This run uses the ASAP7 PDK with modified .lib files. The gates' delay, capacitance and power values were changed, so the results differ from those of the original ASAP7. The other PDK files (.lef, .gds, wire RC) are unchanged.

`config.mk`:
```
export PLATFORM = asap7
export DESIGN_NAME = oled_spi_receiver
export DESIGN_NICKNAME = d
export VERILOG_FILES = /design/src/rtl/oled_spi_receiver.sv
export SDC_FILE = /design/constraint.sdc
export NUM_CORES = 1
export LEC_CHECK = 0
export BC_NLDM_LIB_FILES = /design/modified/asap7sc7p5t_AO_RVT_FF_nldm_211120.lib /design/modified/asap7sc7p5t_INVBUF_RVT_FF_nldm_220122.lib /design/modified/asap7sc7p5t_OA_RVT_FF_nldm_211120.lib /design/modified/asap7sc7p5t_SIMPLE_RVT_FF_nldm_211120.lib /design/modified/asap7sc7p5t_SEQ_RVT_FF_nldm_220123.lib
export BUFFER_PORTS_ARGS = -buffer_cell BUFx2_ASAP7_75t_R
export CAP_MARGIN = 5
export CORE_ASPECT_RATIO = 1.5
export CORE_MARGIN = 0.5
export CORE_UTILIZATION = 57
export CORNER = BC
export CTS_CLUSTER_SIZE = 30
export DETAILED_ROUTE_END_ITERATION = 8
export PLACE_DENSITY = 0.87
export SLEW_MARGIN = 5
export SYNTH_ARGS = -nofsm -noshare
export SYNTH_HDL_FRONTEND = slang
export SYNTH_SLANG_ARGS = --single-unit
```
`constraint.sdc`:
```
# times in ps, capacitances in fF
create_clock -name i_CLK -period 180 [get_ports i_CLK]
set_input_delay 18 -clock i_CLK [delete_from_list [all_inputs] [get_ports i_CLK]]
set_output_delay 18 -clock i_CLK [all_outputs]
set_load 2 [all_outputs]
```
`src/rtl/oled_spi_receiver.sv`:
```
// oled_spi_receiver: display-side SPI deserialiser with D/C decode, display-on tracking and word counters
module oled_spi_receiver #(
  parameter int N     = 8,
  parameter int CNT_W = 16
) (
  input  logic             i_CLK,
  input  logic             i_RST,
  input  logic             i_CS,
  input  logic             i_MOSI,
  input  logic             i_SCK,
  input  logic             i_DC,
  input  logic             i_RES,
  output logic [N-1:0]     o_DATA,
  output logic             o_DC,
  output logic             o_VALID,
  output logic             o_FRAME_ERR,
  output logic             o_DISPLAY_ON,
  output logic [CNT_W-1:0] o_CMD_COUNT,
  output logic [CNT_W-1:0] o_DATA_COUNT
);
  localparam int BW = $clog2(N);
  localparam logic [BW-1:0] LAST = BW'(N - 1);
  localparam logic [N-1:0] ON = N'(8'hAF);
  localparam logic [N-1:0] OFF = N'(8'hAE);
  typedef enum logic [1:0] {IDLE, SHIFT, HELD} state_t;
  state_t state;
  logic [1:0] cs_s, mosi_s, dc_s, res_s;
  logic [2:0] sck_s;
  logic cs_d, cs, sck_rise, last;
  logic [N-2:0] shreg;
  logic [N-1:0] word;
  logic [BW-1:0] bit_cnt, nxt_cnt;
  assign cs = cs_s[1];
  assign sck_rise = sck_s[1] & ~sck_s[2];
  assign word = {shreg, mosi_s[1]};
  assign last = sck_rise && bit_cnt == LAST;
  // bit count after this cycle's edge is taken; a nonzero value at CS rise means a partial word
  assign nxt_cnt = last ? '0 : sck_rise ? bit_cnt + BW'(1) : bit_cnt;
  always_ff @(posedge i_CLK or posedge i_RST) begin
    if (i_RST) begin
      cs_s <= 2'b11;
      sck_s <= 3'b111;
      res_s <= 2'b11;
      mosi_s <= 2'b00;
      dc_s <= 2'b00;
      cs_d <= 1'b1;
      state <= IDLE;
      bit_cnt <= '0;
      shreg <= '0;
      o_DATA <= '0;
      o_DC <= 1'b0;
      o_VALID <= 1'b0;
      o_FRAME_ERR <= 1'b0;
      o_DISPLAY_ON <= 1'b0;
      o_CMD_COUNT <= '0;
      o_DATA_COUNT <= '0;
    end else begin
      cs_s <= {cs_s[0], i_CS};
      sck_s <= {sck_s[1:0], i_SCK};
      res_s <= {res_s[0], i_RES};
      mosi_s <= {mosi_s[0], i_MOSI};
      dc_s <= {dc_s[0], i_DC};
      cs_d <= cs;
      o_VALID <= 1'b0;
      o_FRAME_ERR <= 1'b0;
      if (!res_s[1]) begin
        state <= HELD;
        bit_cnt <= '0;
        o_DISPLAY_ON <= 1'b0;
        o_CMD_COUNT <= '0;
        o_DATA_COUNT <= '0;
      end else begin
        case (state)
          IDLE: if (cs_d && !cs) begin
            state <= SHIFT;
            bit_cnt <= '0;
          end
          SHIFT: begin
            if (sck_rise) shreg <= word[N-2:0];
            if (last) begin
              o_DATA <= word;
              o_DC <= dc_s[1];
              o_VALID <= 1'b1;
              if (dc_s[1]) begin
                if (~&o_DATA_COUNT) o_DATA_COUNT <= o_DATA_COUNT + CNT_W'(1);
              end else begin
                if (~&o_CMD_COUNT) o_CMD_COUNT <= o_CMD_COUNT + CNT_W'(1);
                if (N == 8 && word == ON) o_DISPLAY_ON <= 1'b1;
                else if (N == 8 && word == OFF) o_DISPLAY_ON <= 1'b0;
              end
            end
            bit_cnt <= cs ? '0 : nxt_cnt;
            o_FRAME_ERR <= cs && nxt_cnt != '0;
            state <= cs ? IDLE : SHIFT;
          end
          default: begin
            state <= IDLE;
            bit_cnt <= '0;
          end
        endcase
      end
    end
  end
endmodule

```
`asap7_excerpts/config.mk`:
```
# Some lines of asap7/config.mk
# The design's config.mk overrides what is set with ?=.
export DONT_USE_CELLS          = *x1p*_ASAP7* *xp*_ASAP7*
export DONT_USE_CELLS          += SDF* ICG*
export IO_PLACER_H             ?= M4
export IO_PLACER_V             ?= M5
export PLACE_DENSITY ?= 0.60
export MIN_ROUTING_LAYER       ?= M2
export MIN_CLK_ROUTING_LAYER   ?= M4
export MAX_ROUTING_LAYER       ?= M7
```
`asap7_excerpts/tech.lef`:
```
# Some lines of asap7/lef/asap7_tech_1x_201209.lef
LAYER M2
  TYPE ROUTING ;
  DIRECTION HORIZONTAL ;
  WIDTH 0.018 ;
  PITCH 0.045 0.036 ;
END M2
LAYER M3
  TYPE ROUTING ;
  DIRECTION VERTICAL ;
  PITCH 0.036 ;
  WIDTH 0.018 ;
END M3
LAYER M4
  TYPE ROUTING ;
  DIRECTION HORIZONTAL ;
  PITCH 0.048 ;
  WIDTH 0.024 ;
END M4
LAYER M5
  TYPE ROUTING ;
  DIRECTION VERTICAL ;
  PITCH 0.048 ;
  WIDTH 0.024 ;
END M5
LAYER M6
  TYPE ROUTING ;
  DIRECTION HORIZONTAL ;
  PITCH 0.064 ;
  WIDTH 0.032 ;
END M6
LAYER M7
  TYPE ROUTING ;
  DIRECTION VERTICAL ;
  PITCH 0.064 ;
  WIDTH 0.032 ;
  TYPE ROUTING ;
  DIRECTION VERTICAL ;
END M7
# Some lines of asap7/lef/asap7sc7p5t_28_R_1x_220121a.lef
SITE asap7sc7p5t
  CLASS CORE ;
  SIZE 0.054 BY 0.270 ;
END asap7sc7p5t
```
`asap7_excerpts/setRC.tcl`:
```
# Some lines of asap7/setRC.tcl
# Resistance in kohm and capacitance in fF, per um of wire. Final timing uses extracted values instead.
set_layer_rc -layer M2 -resistance 4.62311E-02 -capacitance 1.84542E-01
set_layer_rc -layer M3 -resistance 3.63251E-02 -capacitance 1.53955E-01
set_layer_rc -layer M4 -resistance 2.03083E-02 -capacitance 1.89434E-01
set_layer_rc -layer M5 -resistance 1.93005E-02 -capacitance 1.71593E-01
set_layer_rc -layer M6 -resistance 1.18619E-02 -capacitance 1.76146E-01
set_layer_rc -layer M7 -resistance 1.25311E-02 -capacitance 1.47030E-01
set_wire_rc -signal -resistance 3.23151E-02 -capacitance 1.73323E-01
set_wire_rc -clock -resistance 5.13971E-02 -capacitance 1.44549E-01
```
`asap7_excerpts/modified/cells.lib`:
```
/* modified .lib (not the original values) */
/* Excerpt of the modified library that the flow read. Cells: for some kinds of gate, the type with
   the most total area after synthesis of run 1. It also covers part of the worst setup path after
   synthesis of run 1. Delay tables are given for some arcs of that path, cut to the rows and
   columns near its slews and loads. Where several tables fit an arc's edges, the slowest sets its
   delay; tables that set no delay on this path are left out. Further tables are examples, with
   their first few index points only. Units and nominal conditions, the same in each file, are given
   once. Everything else is left out. */
/* /design/modified/asap7sc7p5t_AO_RVT_FF_nldm_211120.lib (modified) */
library (asap7sc7p5t_AO_RVT_FF_nldm_211120) {
  delay_model : table_lookup;
  capacitive_load_unit (1,ff);
  leakage_power_unit : "1pW";
  time_unit : "1ps";
  voltage_unit : "1V";
  input_threshold_pct_fall : 50;
  input_threshold_pct_rise : 50;
  nom_voltage : 0.77;
  output_threshold_pct_fall : 50;
  output_threshold_pct_rise : 50;
  slew_lower_threshold_pct_fall : 10;
  slew_lower_threshold_pct_rise : 10;
  slew_upper_threshold_pct_fall : 90;
  slew_upper_threshold_pct_rise : 90;
  lu_table_template (delay_template_7x7_x1) {
    variable_1 : input_net_transition;
    variable_2 : total_output_net_capacitance;
  }
  cell (AO21x1_ASAP7_75t_R) {
    area : 0.08748;
    leakage_power () {
      value : 131.224;
    }
    pin (Y) {
      direction : output;
      function : "(A1 * A2) + (B)";
    }
    pin (A1) {
      direction : input;
      capacitance : 0.663409;
      rise_capacitance : 0.663409;
      fall_capacitance : 0.654409;
    }
    pin (A2) {
      direction : input;
      capacitance : 0.678565;
      rise_capacitance : 0.678565;
      fall_capacitance : 0.678381;
    }
    pin (B) {
      direction : input;
      capacitance : 0.678875;
      rise_capacitance : 0.670695;
      fall_capacitance : 0.678875;
    }
  }
  cell (AO32x1_ASAP7_75t_R) {
    area : 0.11664;
    pin (Y) {
      direction : output;
      function : "(A1 * A2 * A3) + (B1 * B2)";
      timing () {
        related_pin : "B1";
        timing_sense : positive_unate;
        timing_type : combinational;
        when : "(A1 * A2 * !A3 * B2)";
        cell_fall (delay_template_7x7_x1) {
          index_1 ("10, 20");
          index_2 ("0.72, 1.44");
          values ( \
            "13.4762, 15.0028", \
            "15.3939, 16.9187" \
          );
        }
      }
    }
    pin (A1) {
      direction : input;
      capacitance : 0.594848;
      rise_capacitance : 0.589605;
      fall_capacitance : 0.594848;
    }
    pin (A2) {
      direction : input;
      capacitance : 0.502619;
      rise_capacitance : 0.502619;
      fall_capacitance : 0.499035;
    }
    pin (A3) {
      direction : input;
      capacitance : 0.553669;
      rise_capacitance : 0.553669;
      fall_capacitance : 0.5498;
    }
    pin (B1) {
      direction : input;
      capacitance : 0.519923;
      rise_capacitance : 0.51912;
      fall_capacitance : 0.519923;
    }
    pin (B2) {
      direction : input;
      capacitance : 0.474105;
      rise_capacitance : 0.474105;
      fall_capacitance : 0.468612;
    }
  }
}
/* /design/modified/asap7sc7p5t_INVBUF_RVT_FF_nldm_220122.lib (modified) */
library (asap7sc7p5t_INVBUF_RVT_FF_nldm_211120) {
  lu_table_template (delay_template_7x7_x1) {
    variable_1 : input_net_transition;
    variable_2 : total_output_net_capacitance;
  }
  power_lut_template (power_template_7x7_x1) {
    variable_1 : input_transition_time;
    variable_2 : total_output_net_capacitance;
  }
  cell (BUFx2_ASAP7_75t_R) {
    area : 0.0729;
    leakage_power () {
      value : 74.8016;
    }
    pin (Y) {
      direction : output;
      function : "A";
    }
    pin (A) {
      direction : input;
      capacitance : 0.628976;
      rise_capacitance : 0.628976;
      fall_capacitance : 0.62861;
    }
  }
  cell (BUFx6f_ASAP7_75t_R) {
    area : 0.1458;
    pin (Y) {
      direction : output;
      function : "A";
      timing () {
        related_pin : "A";
        timing_sense : positive_unate;
        timing_type : combinational;
        cell_fall (delay_template_7x7_x1) {
          index_1 ("10, 20");
          index_2 ("2.88, 5.76, 11.52");
          values ( \
            "12.2959, 13.7854, 16.3254", \
            "15.1254, 16.6379, 19.1314" \
          );
        }
      }
    }
    pin (A) {
      direction : input;
      capacitance : 1.45314;
      rise_capacitance : 1.45314;
      fall_capacitance : 1.44929;
    }
  }
  cell (INVx1_ASAP7_75t_R) {
    area : 0.04374;
    leakage_power () {
      value : 31.6377;
    }
    pin (Y) {
      direction : output;
      function : "!A";
      internal_power () {
        related_pin : "A";
        rise_power (power_template_7x7_x1) {
          index_1 ("5, 10, 20");
          index_2 ("0.72, 1.44, 2.88");
          values ( \
            "0.20607, 0.212234, 0.21729", \
            "0.198411, 0.20212, 0.205874", \
            "0.201086, 0.202536, 0.203745" \
          );
        }
      }
    }
    pin (A) {
      direction : input;
      capacitance : 0.738413;
      rise_capacitance : 0.738372;
      fall_capacitance : 0.738413;
    }
  }
  cell (INVx2_ASAP7_75t_R) {
    area : 0.05832;
    pin (Y) {
      direction : output;
      function : "!A";
      timing () {
        related_pin : "A";
        timing_sense : negative_unate;
        timing_type : combinational;
        cell_fall (delay_template_7x7_x1) {
          index_1 ("10, 20");
          index_2 ("1.44, 2.88, 5.76");
          values ( \
            "5.5889, 7.70026, 11.1566", \
            "7.02784, 9.84565, 14.151" \
          );
        }
      }
    }
    pin (A) {
      direction : input;
      capacitance : 1.42609;
      rise_capacitance : 1.42505;
      fall_capacitance : 1.42609;
    }
  }
}
/* /design/modified/asap7sc7p5t_OA_RVT_FF_nldm_211120.lib (modified) */
library (asap7sc7p5t_OA_RVT_FF_nldm_211120) {
  lu_table_template (delay_template_7x7_x1) {
    variable_1 : input_net_transition;
    variable_2 : total_output_net_capacitance;
  }
  cell (OA21x2_ASAP7_75t_R) {
    area : 0.10206;
    leakage_power () {
      value : 151.543;
    }
    pin (Y) {
      direction : output;
      function : "(A1 * B) + (A2 * B)";
      timing () {
        related_pin : "A1";
        timing_sense : positive_unate;
        timing_type : combinational;
        cell_rise (delay_template_7x7_x1) {
          index_1 ("5, 10");
          index_2 ("1.44, 2.88, 5.76");
          values ( \
            "13.4131, 15.5833, 19.3007", \
            "14.6664, 16.8371, 20.5516" \
          );
        }
      }
    }
    pin (A1) {
      direction : input;
      capacitance : 0.568888;
      rise_capacitance : 0.56131;
      fall_capacitance : 0.568888;
    }
    pin (A2) {
      direction : input;
      capacitance : 0.596611;
      rise_capacitance : 0.596611;
      fall_capacitance : 0.596547;
    }
    pin (B) {
      direction : input;
      capacitance : 0.585415;
      rise_capacitance : 0.585415;
      fall_capacitance : 0.578912;
    }
  }
}
/* /design/modified/asap7sc7p5t_SIMPLE_RVT_FF_nldm_211120.lib (modified) */
library (asap7sc7p5t_SIMPLE_RVT_FF_nldm_250407) {
  lu_table_template (delay_template_7x7) {
    variable_1 : input_net_transition;
    variable_2 : total_output_net_capacitance;
  }
  power_lut_template (power_template_7x7) {
    variable_1 : input_transition_time;
    variable_2 : total_output_net_capacitance;
  }
  cell (AND3x1_ASAP7_75t_R) {
    area : 0.08748;
    cell_leakage_power : 49.6514;
    leakage_power () {
      value : 49.6514;
    }
    pin (Y) {
      direction : output;
      function : "(A * B * C)";
      timing () {
        related_pin : "A";
        timing_sense : positive_unate;
        timing_type : combinational;
        cell_rise (delay_template_7x7) {
          index_1 ("5, 10, 20");
          index_2 ("0.72, 1.44");
          values ( \
            "14.2706, 16.59", \
            "15.4083, 17.7147", \
            "17.6635, 19.982" \
          );
        }
      }
    }
    pin (A) {
      direction : input;
      capacitance : 0.574923;
      rise_capacitance : 0.574131;
      fall_capacitance : 0.574923;
    }
    pin (B) {
      direction : input;
      capacitance : 0.538953;
      rise_capacitance : 0.538953;
      fall_capacitance : 0.529123;
    }
    pin (C) {
      direction : input;
      capacitance : 0.567967;
      rise_capacitance : 0.567967;
      fall_capacitance : 0.557461;
    }
  }
  cell (NAND2x1_ASAP7_75t_R) {
    area : 0.08748;
    cell_leakage_power : 67.9112;
    leakage_power () {
      value : 67.9112;
    }
    pin (Y) {
      direction : output;
      function : "(!A) + (!B)";
      timing () {
        related_pin : "A";
        timing_sense : negative_unate;
        timing_type : combinational;
        cell_rise (delay_template_7x7) {
          index_1 ("5, 10, 20");
          index_2 ("0.72, 1.44, 2.88");
          values ( \
            "7.52229, 9.46448, 13.2398", \
            "9.11216, 11.066, 14.867", \
            "11.9255, 14.2502, 18.2011" \
          );
        }
      }
    }
    pin (A) {
      direction : input;
      capacitance : 0.992662;
      rise_capacitance : 0.992662;
      fall_capacitance : 0.961685;
    }
    pin (B) {
      direction : input;
      capacitance : 0.994106;
      rise_capacitance : 0.992625;
      fall_capacitance : 0.994106;
    }
  }
  cell (NOR2x1_ASAP7_75t_R) {
    area : 0.08748;
    cell_leakage_power : 72.4792;
    leakage_power () {
      value : 72.4792;
    }
    pin (Y) {
      direction : output;
      function : "(!A * !B)";
      timing () {
        related_pin : "A";
        timing_sense : negative_unate;
        timing_type : combinational;
        cell_rise (delay_template_7x7) {
          index_1 ("5, 10, 20");
          index_2 ("0.72, 1.44");
          values ( \
            "4.59917, 5.87965", \
            "5.42528, 6.74663", \
            "6.48957, 8.06499" \
          );
        }
      }
    }
    pin (A) {
      direction : input;
      capacitance : 1.04586;
      rise_capacitance : 1.01064;
      fall_capacitance : 1.04586;
    }
    pin (B) {
      direction : input;
      capacitance : 1.06002;
      rise_capacitance : 1.06002;
      fall_capacitance : 1.05814;
    }
  }
  cell (OR3x1_ASAP7_75t_R) {
    area : 0.08748;
    cell_leakage_power : 87.368;
    leakage_power () {
      value : 87.368;
    }
    pin (Y) {
      direction : output;
      function : "(A) + (B) + (C)";
      internal_power () {
        related_pin : "C";
        rise_power (power_template_7x7) {
          index_1 ("5, 10, 20");
          index_2 ("0.72, 1.44, 2.88");
          values ( \
            "0.396078, 0.409039, 0.419678", \
            "0.386217, 0.396524, 0.408732", \
            "0.376968, 0.386185, 0.397544" \
          );
        }
      }
    }
    pin (A) {
      direction : input;
      capacitance : 0.588326;
      rise_capacitance : 0.588326;
      fall_capacitance : 0.58722;
    }
    pin (B) {
      direction : input;
      capacitance : 0.551868;
      rise_capacitance : 0.541314;
      fall_capacitance : 0.551868;
    }
    pin (C) {
      direction : input;
      capacitance : 0.581641;
      rise_capacitance : 0.569847;
      fall_capacitance : 0.581641;
    }
  }
  cell (OR5x1_ASAP7_75t_R) {
    area : 0.11664;
    pin (Y) {
      direction : output;
      function : "(A) + (B) + (C) + (D) + (E)";
      timing () {
        related_pin : "C";
        timing_sense : positive_unate;
        timing_type : combinational;
        cell_fall (delay_template_7x7) {
          index_1 ("5, 10");
          index_2 ("0.72, 1.44, 2.88");
          values ( \
            "29.4369, 32.5852, 37.6886", \
            "30.3727, 33.5191, 38.6193" \
          );
        }
      }
    }
    pin (A) {
      direction : input;
      capacitance : 0.510606;
      rise_capacitance : 0.510606;
      fall_capacitance : 0.508892;
    }
    pin (B) {
      direction : input;
      capacitance : 0.47023;
      rise_capacitance : 0.459976;
      fall_capacitance : 0.47023;
    }
    pin (C) {
      direction : input;
      capacitance : 0.468427;
      rise_capacitance : 0.457674;
      fall_capacitance : 0.468427;
    }
    pin (D) {
      direction : input;
      capacitance : 0.468792;
      rise_capacitance : 0.457205;
      fall_capacitance : 0.468792;
    }
    pin (E) {
      direction : input;
      capacitance : 0.505484;
      rise_capacitance : 0.493159;
      fall_capacitance : 0.505484;
    }
  }
  cell (TIEHIx1_ASAP7_75t_R) {
    area : 0.04374;
    cell_leakage_power : 0.908088;
    leakage_power () {
      value : 0.908088;
    }
    pin (H) {
      direction : output;
      function : "1";
    }
  }
}
/* /design/modified/asap7sc7p5t_SEQ_RVT_FF_nldm_220123.lib (modified) */
library (asap7sc7p5t_SEQ_RVT_FF_nldm_220123) {
  lu_table_template (delay_template_7x7) {
    variable_1 : input_net_transition;
    variable_2 : total_output_net_capacitance;
  }
  power_lut_template (passive_power_template_7x1) {
    variable_1 : input_transition_time;
  }
  cell (DFFASRHQNx1_ASAP7_75t_R) {
    area : 0.37908;
    leakage_power () {
      value : 141.097;
    }
    pin (QN) {
      direction : output;
      function : "IQN";
      timing () {
        related_pin : "CLK";
        timing_sense : non_unate;
        timing_type : rising_edge;
        cell_rise (delay_template_7x7) {
          index_1 ("5, 10, 20");
          index_2 ("2.88, 5.76, 11.52");
          values ( \
            "26.8571, 32.4704, 42.0189", \
            "27.7434, 33.3555, 42.9255", \
            "29.3138, 34.9277, 44.4941" \
          );
        }
      }
    }
    pin (CLK) {
      direction : input;
      capacitance : 0.417616;
      rise_capacitance : 0.417616;
      fall_capacitance : 0.417455;
      internal_power () {
        when : "(!D * !RESETN * !SETN * !QN)";
        rise_power (passive_power_template_7x1) {
          index_1 ("5, 10");
          values ( \
            "0.244185, 0.240652" \
          );
        }
      }
    }
    pin (D) {
      direction : input;
      capacitance : 0.517446;
      rise_capacitance : 0.517446;
      fall_capacitance : 0.515024;
    }
    pin (RESETN) {
      direction : input;
      capacitance : 0.666414;
      rise_capacitance : 0.666414;
      fall_capacitance : 0.664251;
    }
    pin (SETN) {
      direction : input;
      capacitance : 0.966502;
      rise_capacitance : 0.964551;
      fall_capacitance : 0.966502;
    }
    ff (IQN,IQNN) {
      clear : "!SETN";
      clocked_on : "CLK";
      next_state : "!D";
      preset : "!RESETN";
    }
  }
}
```
Results with the modified .lib:
Yosys cells after proc, flatten, opt, wreduce, memory -nomap -nowiden
Index checks and enable logic that the tools add are counted.

Output and inout port bits: 44. Logic and storage cells: 77. Input bits: 7. Bits in registers: 68.

Add/subtract/negate cells: 3. Reductions and logical operators: 13. Muxes and demuxes: 31. Bitwise operators: 2. Equal/unequal tests: 12.

Operator list (count): $mux 16 (10); $add 16x1->16 const B (2); $reduce_and 16->1 (2); $eq 8x8->1 const B (2); $mux 3 (5); $mux 1 (12); $reduce_and 4->1 (3); $ne 2x2->1 const B (4); $pmux 3 s2 (1); $reduce_and 3->1 (2); $mux 2 (2); $ne 2x1->1 const B (2); $pmux 2 s2 (1); $add 3x1->3 const B (1); $eq 3x3->1 const B (1); $logic_and 1x1->1 (3); $ne 3x1->1 const B (1); $ne 3x3->1 const B (1); $reduce_bool 3->1 (1); $eq 2x1->1 const B (1); $logic_not 2->1 (1); $and 1x1->1 (1); $logic_not 1->1 (1); $not 1->1 (1).

Logic depth before layout (Yosys ltp)
Gate-level depths: netlist of run 1.

Depth after elaboration: 8. Depth in mapped cells: 8. Mapped depth without buffers: 6.

Least setup slack after synthesis of run 1
OpenSTA, ideal clock, no wires.

Path type: reg2reg. Start: register sck_s[2]. End: register o_CMD_COUNT[6]. Clock period less this slack: 167.4 ps. Cell stages (with the launch flop): 8. Library setup time: 2.8 ps. Buffers on the path: 2. Data arrival time: 164.6 ps. Setup slack: 12.6 ps. Data required time: 177.2 ps. Cell sequence: DFFASRHQNx1 -> INVx2 -> OR5x1 -> BUFx3 -> OR3x1 -> BUFx6f -> OR5x1 -> AO32x1.

Longest elaborated chain between the ends: 5.

RTL lines: start: declaration (RTL line 28) `logic [2:0] sck_s;`; start signal: assignment (RTL line 59) `sck_s <= {sck_s[1:0], i_SCK};`; $not 1->1 (RTL line 34) `assign sck_rise = sck_s[1] & ~sck_s[2];`; $and 1x1->1 (RTL line 34); $logic_and 1x1->1 (RTL line 36) `assign last = sck_rise && bit_cnt == LAST;`; $ne 2x1->1 (no line); $reduce_and 4->1 (no line); end signal: assignment (RTL line 87) `if (~&o_CMD_COUNT) o_CMD_COUNT <= o_CMD_COUNT + CNT_W'(1);`; end: declaration (RTL line 18) `output logic [CNT_W-1:0] o_CMD_COUNT,`.

No other way between the ends. A chain may end at the register's enable or synchronous reset.

Worst setup path after layout of run 1
Start: register o_CMD_COUNT[0]. End: register o_CMD_COUNT[8].

Longest elaborated chain between the ends: 6. Elaborated cells between the ends (all ways): 9. Those cells by class: add/sub: 1; eq/ne: 1; mux: 5; reduce/logical: 2.

RTL lines: $add 16x1->16 (RTL line 87); $mux 16 (RTL line 87); $mux 16 (RTL line 84) `if (dc_s[1]) begin`; $mux 16 (RTL line 80) `if (last) begin`; $mux 16 (RTL line 73) `case (state)`; $mux 16 (RTL line 66) `if (!res_s[1]) begin`.

Several ways; a longest one is shown, not always the timed one. The select of a mux whose other input is x is not followed.

The excerpt's cells in the synthesized netlist of run 1
Instances and area: DFFASRHQNx1 (count 68, total area 25.777 um2); INVx1 (count 69, total area 3.018 um2); OR3x1 (count 23, total area 2.012 um2); OA21x2 (count 17, total area 1.735 um2); AND3x1 (count 19, total area 1.662 um2); NAND2x1 (count 19, total area 1.662 um2); NOR2x1 (count 19, total area 1.662 um2); AO21x1 (count 17, total area 1.487 um2); AO32x1 (count 10, total area 1.166 um2); OR5x1 (count 6, total area 0.700 um2); BUFx2 (count 7, total area 0.510 um2); BUFx6f (count 1, total area 0.146 um2); INVx2 (count 1, total area 0.058 um2); TIEHIx1 (count 1, total area 0.044 um2); types not in the excerpt (14) (count 75, total area 8.442 um2); all cells (count 352, total area 50.082 um2).

Worst setup path after synthesis of run 1, arc by arc
OpenSTA, ideal clock, no wires.

Path type: reg2reg. Clock arrival at the launching flip-flop: 0.0 ps.

Arcs: DFFASRHQNx1 (arc CLK to QN, edge in and out rise to rise, input slew 0.0 ps, load 3.95 fF, cell delay 28.1 ps, arrival at the output 28.1 ps); INVx2 (arc A to Y, edge in and out rise to fall, input slew 19.5 ps, load 1.02 fF, cell delay 6.1 ps, arrival at the output 34.2 ps); OR5x1 (arc C to Y, edge in and out fall to fall, input slew 7.0 ps, load 0.76 fF, cell delay 30.0 ps, arrival at the output 64.2 ps); BUFx3 (arc A to Y, edge in and out fall to fall, input slew 11.4 ps, load 4.85 fF, cell delay 16.3 ps, arrival at the output 80.5 ps); OR3x1 (arc B to Y, edge in and out fall to fall, input slew 10.5 ps, load 2.51 fF, cell delay 25.8 ps, arrival at the output 106.3 ps); BUFx6f (arc A to Y, edge in and out fall to fall, input slew 17.1 ps, load 6.39 fF, cell delay 16.1 ps, arrival at the output 122.3 ps); OR5x1 (arc C to Y, edge in and out fall to fall, input slew 8.4 ps, load 0.52 fF, cell delay 29.2 ps, arrival at the output 151.5 ps); AO32x1 (arc B1 to Y, edge in and out fall to fall, input slew 10.1 ps, load 0.52 fF, cell delay 13.1 ps, arrival at the output 164.6 ps).

Data arrival time: 164.6 ps. Data required time: 177.2 ps. Setup slack: 12.6 ps.

Results with the modified .lib:
==> summary.md, run 1 <==
| Metric | Value |
|---|---|
| Status | `finished with violations` |
| Failing checks | `hold timing` |
| Fraction of layout instances using a drive strength above 1 | `27.05%` |
| Drt wl/cell | `1.583 um` |
| Max H-tree Level | `3` |
| Endpoint arrival time on the critical path | `211 ps` |
| Worst setup EP type | `register` |
| Area of the core | `85.73 um^2` |
| Sequential share of power | `32.6%` |
| Synth area leaders | `DFFASRHQNx1_ASAP7_75t_R (51%), INVx1_ASAP7_75t_R (6.0%), OR3x1_ASAP7_75t_R (4.0%), OA21x2_ASAP7_75t_R (3.5%), OR4x1_ASAP7_75t_R (3.5%)` |
| Pwr Density | `13650 nW/um^2` |
| Final Max Tran Viols | `0` |
| Number of global-route vias before repair | `3578` |
| Area of the mapped netlist | `50.08 um^2` |
| Starting Density | `58.42%` |
| Final setup viols | `0` |
| Worst-Skew Late Latency | `42 ps` |
| Crit Path Category | `reg -> reg` |
| Synth Area per Inst | `0.1423 um^2` |
| Global route total overflow | `0` |
| # port buffers | `50` |
| I/O pin cnt | `51` |
| Period utilisation layout | `95.71%` |
| Switching power share of the total | `28.99%` |
| Synth top area share | `51.47%` |
| Clock tree from TritonCTS | `done` |
| Tightest hold margin | `-0.8302 ps` |
| Most frequent cell after synthesis | `INVx1_ASAP7_75t_R` |
| Global-route wire length before repair | `1.556 mm` |
| Type of the worst min-delay path | `in -> async` |
| Setup TNS | `0 ps` |
| Clock network power share | `58.9%` |
| Total number of nets in the final design | `501` |
| Internal power | `0.6030 mW` |
| Number of register bits inferred by synthesis | `68` |
| Vertical die dimension | `12.48 um` |
| Final WL | `923 um` |
| Initial DRC Count | `74` |
| Remaining design rule violation count | `0` |
| Critical-path maximum fanout | `11` |
| Fin cells | `583` |
| Remaining number of nets flagged by the antenna check after routing | `0` |
| Via density per instance | `6.516` |
| Transition at the pin with the smallest max-transition slack | `80.62 ps` |
| Number of distinct standard cells referenced by the synthesized netlist | `28` |
| Detail Placement HPWL | `692.9 um` |
| Relative area change from synthesis to final layout | `24.22%` |
| Max_slew headroom | `74.81%` |
| GRT Resource Usage Total | `11.23%` |
| CTS Sinks | `68` |
| Achievable clock frequency | `5.804 GHz` |
| Count of mapped cells out of synthesis | `352` |
| Cell taking the most area after synthesis | `DFFASRHQNx1_ASAP7_75t_R` |
| Worst Clk Skew | `2.545 ps` |
| Last weighted congestion value of the routability-driven placer | `0.5599` |
| Async set-reset flop share out of synthesis | `100.0%` |
| Clock root buffer master | `BUFx4_ASAP7_75t_R` |
| Primary flip-flop cell chosen by synthesis mapping | `DFFASRHQNx1_ASAP7_75t_R` |
| Worst-case vdd ir drop | `5.148 mV` |
| Total clock buffers created by CTS | `9` |
| Final Hold Violating Endpoints | `1` |
| Pin count of the biggest net entering global routing | `32` |
| Share of the yosys chip area belonging to registers | `51.47%` |
| Die Area | `108.0 um^2` |
| Setup Buffers After CTS | `0` |
| Unrepaired setup endpoints after global routing | `no` |
| Via Count | `3799` |
| Startpoint types | `register` |
| Die width | `8.653 um` |
| Number of synthesis warnings | `1` |
| Leakage power summed over all cells | `29.34 nW` |
| Number of cells after detailed placement | `552` |
| Max-cap violations | `0` |
| Placement row count | `42` |
| Router iterations before antenna repair | `4` |
| Relative contribution of combinational cells to total power | `8.4%` |
| Data required time at the worst endpoint | `219 ps` |
| Ranking of synthesized cells by instance count | `INVx1_ASAP7_75t_R (69), DFFASRHQNx1_ASAP7_75t_R (68), OR3x1_ASAP7_75t_R (23)` |
| N_diodes | `0` |
| Max Buffers Root-to-Sink | `2` |
| Time the final worst path needs with I/O delays and setup | `172.3 ps` |
| Clock transition at the registers of the reported paths | `14 ps` |
| Sw Pwr | `0.2462 mW` |
## final cells by class
cell class / instances / area (um^2)
timing repair buffer: 75 / 5.730
tie: 68 / 2.974
multi-input combinational: 202 / 20.28
inverter: 70 / 3.091
clock inverter: 2 / 0.1750
tap: 84 / 2.449
sequential: 68 / 25.78
fill: 436 / 23.52
clock buffer: 14 / 1.735
## placed cells by master (no fill, tap or decap), types with 3 or more instances in the layout
master / count
AND2x2_ASAP7_75t_R: 7
AND3x1_ASAP7_75t_R: 19
AND4x1_ASAP7_75t_R: 9
AND5x1_ASAP7_75t_R: 6
AO21x1_ASAP7_75t_R: 17
AO32x1_ASAP7_75t_R: 10
AOI21x1_ASAP7_75t_R: 5
BUFx2_ASAP7_75t_R: 65
BUFx3_ASAP7_75t_R: 8
BUFx4_ASAP7_75t_R: 9
DFFASRHQNx1_ASAP7_75t_R: 68
INVx1_ASAP7_75t_R: 68
NAND2x1_ASAP7_75t_R: 19
NOR2x1_ASAP7_75t_R: 19
NOR3x1_ASAP7_75t_R: 3
OA211x2_ASAP7_75t_R: 5
OA21x2_ASAP7_75t_R: 17
OA31x2_ASAP7_75t_R: 3
OAI21x1_ASAP7_75t_R: 6
OR2x2_ASAP7_75t_R: 8
OR3x1_ASAP7_75t_R: 22
OR4x1_ASAP7_75t_R: 17
OR5x1_ASAP7_75t_R: 6
TIEHIx1_ASAP7_75t_R: 68
## final timing paths
path | start | end | slack (ps) | cells past startpoint
setup / recovery | o_CMD_COUNT[0]$_DFFE_PP0P_ | o_CMD_COUNT[8]$_DFFE_PP0P_ | 8 | 5
hold / removal | i_RST | bit_cnt[1]$_DFFE_PP0P_ | -0.8 | 2
setup reg to reg | o_CMD_COUNT[0]$_DFFE_PP0P_ | o_CMD_COUNT[8]$_DFFE_PP0P_ | 8 | 5
hold reg to reg | res_s[0]$_DFF_PP1_ | res_s[1]$_DFF_PP1_ | 18 | 1
max in group asynchronous | i_RST | cs_s[1]$_DFF_PP1_ | 126 | 3
min in group i_CLK | i_SCK | sck_s[0]$_DFF_PP1_ | 11 | 4
## timing repair
| item | in CTS | in global routing |
|---|---|---|
| hold buffers | 15 | 0 |
| endpoints found under the setup margin | 0 | 3 |
| hold endpoints to repair | 5 | 0 |
| gates resized for setup | 0 | 1 |
## sequential cells by signal, indices dropped and copies added, names as in the netlist
signal        count
o_DISPLAY_ON      1
cs_s              2
state             2
mosi_s            2
o_CMD_COUNT      16
o_DC              1
res_s             2
o_DATA_COUNT     16
o_DATA            8
cs_d              1
o_VALID           1
dc_s              2
o_FRAME_ERR       1
bit_cnt           3
shreg             7
sck_s             3
## critical path, stage by stage, from the launching register on
cell and delay [ps]:
DFFASRHQNx1_ASAP7_75t_R 30, OR4x1_ASAP7_75t_R 38, NOR2x1_ASAP7_75t_R 10, AND5x1_ASAP7_75t_R 45
NOR2x1_ASAP7_75t_R 24, AO32x1_ASAP7_75t_R 18
## stage by stage
stage | setup WS [ps] | hold WS [ps] | area (um^2) | power (mW) | util, %
2_1_floorplan | 12.57 | 12.22 | 53.01 | 0.3304 | -
3_3_place_gp | 6.247 | 19.22 | 59.19 | 0.3432 | 69.05
3_5_place_dp | 3.526 | 19.49 | 59.19 | 0.3451 | 69.05
4_1_cts | 1.575 | 0.3620 | 62.20 | 0.8481 | 72.55
5_1_grt | 3.239 | 0.4886 | 62.21 | 0.8701 | 72.57
6_report | 7.715 | -0.8302 | 62.21 | 0.8492 | 72.57
## metal layers
metal	share of wire [%]	vias up	wire length [um]	global-route usage [%]
M7	0	-	0	0
M5	2.5	0	23	3.196
M4	9.2	40	85	3.472
M2	31	2088	286	21.95
M3	57	247	528	25.92
M6	0	0	0	0
M1	-	1424	-	-
## power by group through the flow
stage          sequential (mW)  clock (mW)  combinational [mW]
4_1_cts                  0.277       0.500              0.0705
3_3_place_gp             0.283           0              0.0606
3_5_place_dp             0.283           0              0.0619
6_report                 0.277       0.500              0.0717
5_1_grt                  0.278       0.516              0.0759
2_1_floorplan            0.281           0              0.0490
## cell families (layout without fill, tap and decap cells)
family	after synthesis	count (layout)	share of synthesized area, %
AOI/OAI and AO/OA	66	66	14.82
other	1	68	0.08734
buffers and inverters	81	161	7.977
and+or+nand+nor	136	136	25.65
DFF	68	68	51.47
No activity file was read; power rests on OpenSTA's default activity.
==> inputs of run 2 (changes only) <==
- CORE_MARGIN: 0.5 -> unset
Results with the modified .lib:
==> run 2 against run 1 <==
  * The run now ends clean
  * Core utilization decreased by 0.41 points
  * Die area is 20% higher
  * Routed wire length is 4.8% higher
  * Global-route usage down 1.5 points
  * Count of clock-buffer cells in the layout stayed put
  * Cell count is 0.17% higher
  * Largest power group unchanged
==> summary.md, run 2 (same netlist as run 1, synthesis figures left out) <==
| Metric | Value |
|---|---|
| Status | `complete, no violations` |
| Starting Density | `58.00% (-0.41 points)` |
| Max-cap violations | `0 (unchanged)` |
| Highest-count cells in the layout ignoring fill and taps | `INVx1_ASAP7_75t_R (68), DFFASRHQNx1_ASAP7_75t_R (68), TIEHIx1_ASAP7_75t_R (68)` |
| Via Count | `3745 (-1.4%)` |
| Vertical die dimension | `13.48 um (+8.0%)` |
| Max Buffers Root-to-Sink | `2 (unchanged)` |
| Reg2Reg Depth | `5 (unchanged)` |
| Achievable clock frequency | `5.800 GHz (about the same)` |
| Registers with the most flip-flops | `o_CMD_COUNT x16, o_DATA_COUNT x16, o_DATA x8` |
| Max_slew headroom | `76.63% (+1.8 points)` |
| Post-layout instance area | `62.30 um^2 (+0.14%)` |
| Instance area after placement | `59.14 um^2 (about the same)` |
| Final setup viols | `0 (unchanged)` |
| Pin count of the biggest net entering global routing | `26 (-19%)` |
| Clock transition at the registers of the reported paths | `13 ps (about the same)` |
| Area of the core | `86.34 um^2 (+0.71%)` |
| Type of the worst min-delay path | `in -> async` |
| Data required time at the worst endpoint | `220 ps (about the same)` |
| Worst-case vdd ir drop | `6.290 mV (+22%)` |
| Die width | `9.653 um (+12%)` |
| Detail Placement HPWL | `726 um (+4.8%)` |
| Remaining design rule violation count | `0 (unchanged)` |
| Crit Path Category | `reg -> reg` |
| Endpoint arrival time on the critical path | `212 ps (about the same)` |
| Worst Clk Skew | `2.608 ps (+0.06386 ps)` |
| Total number of nets in the final design | `502 (+0.20%)` |
| Router iterations before antenna repair | `3 (-1)` |
| Fraction of layout instances using a drive strength above 1 | `27.20% (+0.15 points)` |
| Clock root buffer master | `BUFx4_ASAP7_75t_R` |
| Initial DRC Count | `77 (+4.1%)` |
| Placement row count | `42 (unchanged)` |
| Unrepaired setup endpoints after global routing | `no` |
| Die Area | `130.1 um^2 (+20%)` |
| Setup TNS | `0 ps (unchanged)` |
| Global-route wire length before repair | `1.621 mm (+4.2%)` |
| Worst-Skew Late Latency | `42 ps (about the same)` |
| CTS Sinks | `68 (unchanged)` |
| Launch instance of the worst register-to-register path | `sck_s[2]$_DFF_PP1_` |
| Final WL | `967 um (+4.8%)` |
| Last weighted congestion value of the routability-driven placer | `0.5614 (+0.27%)` |
| GRT Resource Usage Total | `9.779% (-1.5 points)` |
| Relative area change from synthesis to final layout | `24.40%` |
| Number of global-route vias before repair | `3575 (-0.084%)` |
| Period utilisation layout | `95.79% (about the same)` |
| Number of cells after detailed placement | `552 (unchanged)` |
| N_diodes | `0 (unchanged)` |
| Tightest hold margin | `10.02 ps (+10.85 ps)` |
| Worst setup EP type | `register` |
| Total clock buffers created by CTS | `9 (unchanged)` |
| Flop2flop setup slack | `8 ps (about the same)` |
| Leakage power summed over all cells | `29.39 nW (+0.19%)` |
| Via density per instance | `6.413 (-1.6%)` |
| Storage element area | `25.78 um^2 (unchanged)` |
| Total area of multi-input combinational cells | `20.28 um^2 (unchanged)` |
| Time the final worst path needs with I/O delays and setup | `172.4 ps (+0.1365 ps)` |
| End of the worst register-to-register path | `o_CMD_COUNT[6]$_DFFE_PP0P_` |
| Layout filler cell count | `451 (+3.4%)` |
| Global route total overflow | `0 (unchanged)` |
| Pwr Density | `13950 nW/um^2 (+2.2%)` |
| Startpoint types | `register` |
| M2 Routed Length | `291 um (+1.7%)` |
| M3 wire length | `558 um (+5.7%)` |
| I/O pin cnt | `51 (unchanged)` |
| M4 wirelength from detailed routing | `89 um (+4.7%)` |
| # port buffers | `50 (unchanged)` |
| Critical-path maximum fanout | `12 (+1)` |
| Remaining number of nets flagged by the antenna check after routing | `0 (unchanged)` |
| Transition at the pin with the smallest max-transition slack | `74.78 ps (-5.843 ps)` |
| Max H-tree Level | `3 (unchanged)` |
| Fin cells | `584 (+0.17%)` |
| Final Hold Violating Endpoints | `0 (-1)` |
| Clock tree from TritonCTS | `done` |
| Drt wl/cell | `1.656 um (+4.6%)` |
| Setup Buffers After CTS | `0 (unchanged)` |
| Final Max Tran Viols | `0 (unchanged)` |
## run 2: changes by cell type in the layout (fill, tap and decap cells not counted), sizes merged
cell / previous run / this run
BUF: 89 / 90
## run 2: metal layers
layer | track usage (%) | vias to the layer above | share of wire, %
M3 | 22.29 | 238 | 58
M7 | 0 | - | 0
M2 | 19.07 | 2046 | 30
M1 | - | 1426 | -
M6 | 0 | 0 | 0
M4 | 2.918 | 35 | 9.2
M5 | 3.103 | 0 | 2.8
## run 2: what timing repair did
item	4_1_cts	5_1_grt
hold endpoints to repair	7	0
gates resized for setup	0	1
setup endpoints to repair	0	2
hold buffers	16	0
## run 2: power by group
| part | switching (mW) | internal (mW) | total [mW] |
|---|---|---|---|
| Sequential | 0.0143 | 0.262 | 0.277 |
| Clock | 0.192 | 0.330 | 0.522 |
| Combinational | 0.0413 | 0.0296 | 0.0709 |
| Total | 0.248 | 0.622 | 0.869 |
## run 2: worst max-delay path, cell delays in order, from the launching register on
cell and delay, ps:
DFFASRHQNx1_ASAP7_75t_R 31, INVx2_ASAP7_75t_R 7, OR5x1_ASAP7_75t_R 41, OR3x2_ASAP7_75t_R 41
OR5x1_ASAP7_75t_R 34, AO32x1_ASAP7_75t_R 13
## run 2: final cells by class
| cell class | count | share of cell area [%] |
|---|---|---|
| multi-input combinational | 202 | 32.55 |
| timing repair buffer | 76 | 9.221 |
| sequential | 68 | 41.38 |
| clock buffer | 14 | 2.902 |
| inverter | 70 | 4.961 |
| tap | 84 | 3.932 |
| tie | 68 | 4.774 |
| clock inverter | 2 | 0.2808 |
## run 2: how the worst max path moves through the flow
stage | startpoint | to | slack [ps] | depth (start not counted)
after floorplan | sck_s[2]$_DFF_PP1_ | o_CMD_COUNT[6]$_DFFE_PP0P_ | 13 | 7
after global placement | sck_s[2]$_DFF_PP1_ | o_CMD_COUNT[6]$_DFFE_PP0P_ | 6 | 5
after detailed placement | sck_s[2]$_DFF_PP1_ | o_CMD_COUNT[6]$_DFFE_PP0P_ | 4 | 5
after CTS | sck_s[2]$_DFF_PP1_ | o_CMD_COUNT[6]$_DFFE_PP0P_ | 2 | 5
after global routing | sck_s[2]$_DFF_PP1_ | o_CMD_COUNT[6]$_DFFE_PP0P_ | 5 | 5
final | sck_s[2]$_DFF_PP1_ | o_CMD_COUNT[6]$_DFFE_PP0P_ | 8 | 5
## run 2: stage by stage
stage / setup WS [ps] / util [%] / total power, mW
after floorplan: 12.57 / - / 0.3304
final: 7.579 / 72.15 / 0.8694
after global routing: 5.093 / 72.15 / 0.8922
after CTS: 1.823 / 72.14 / 0.8698
after global placement: 5.981 / 68.49 / 0.3425
after detailed placement: 4.005 / 68.49 / 0.3437
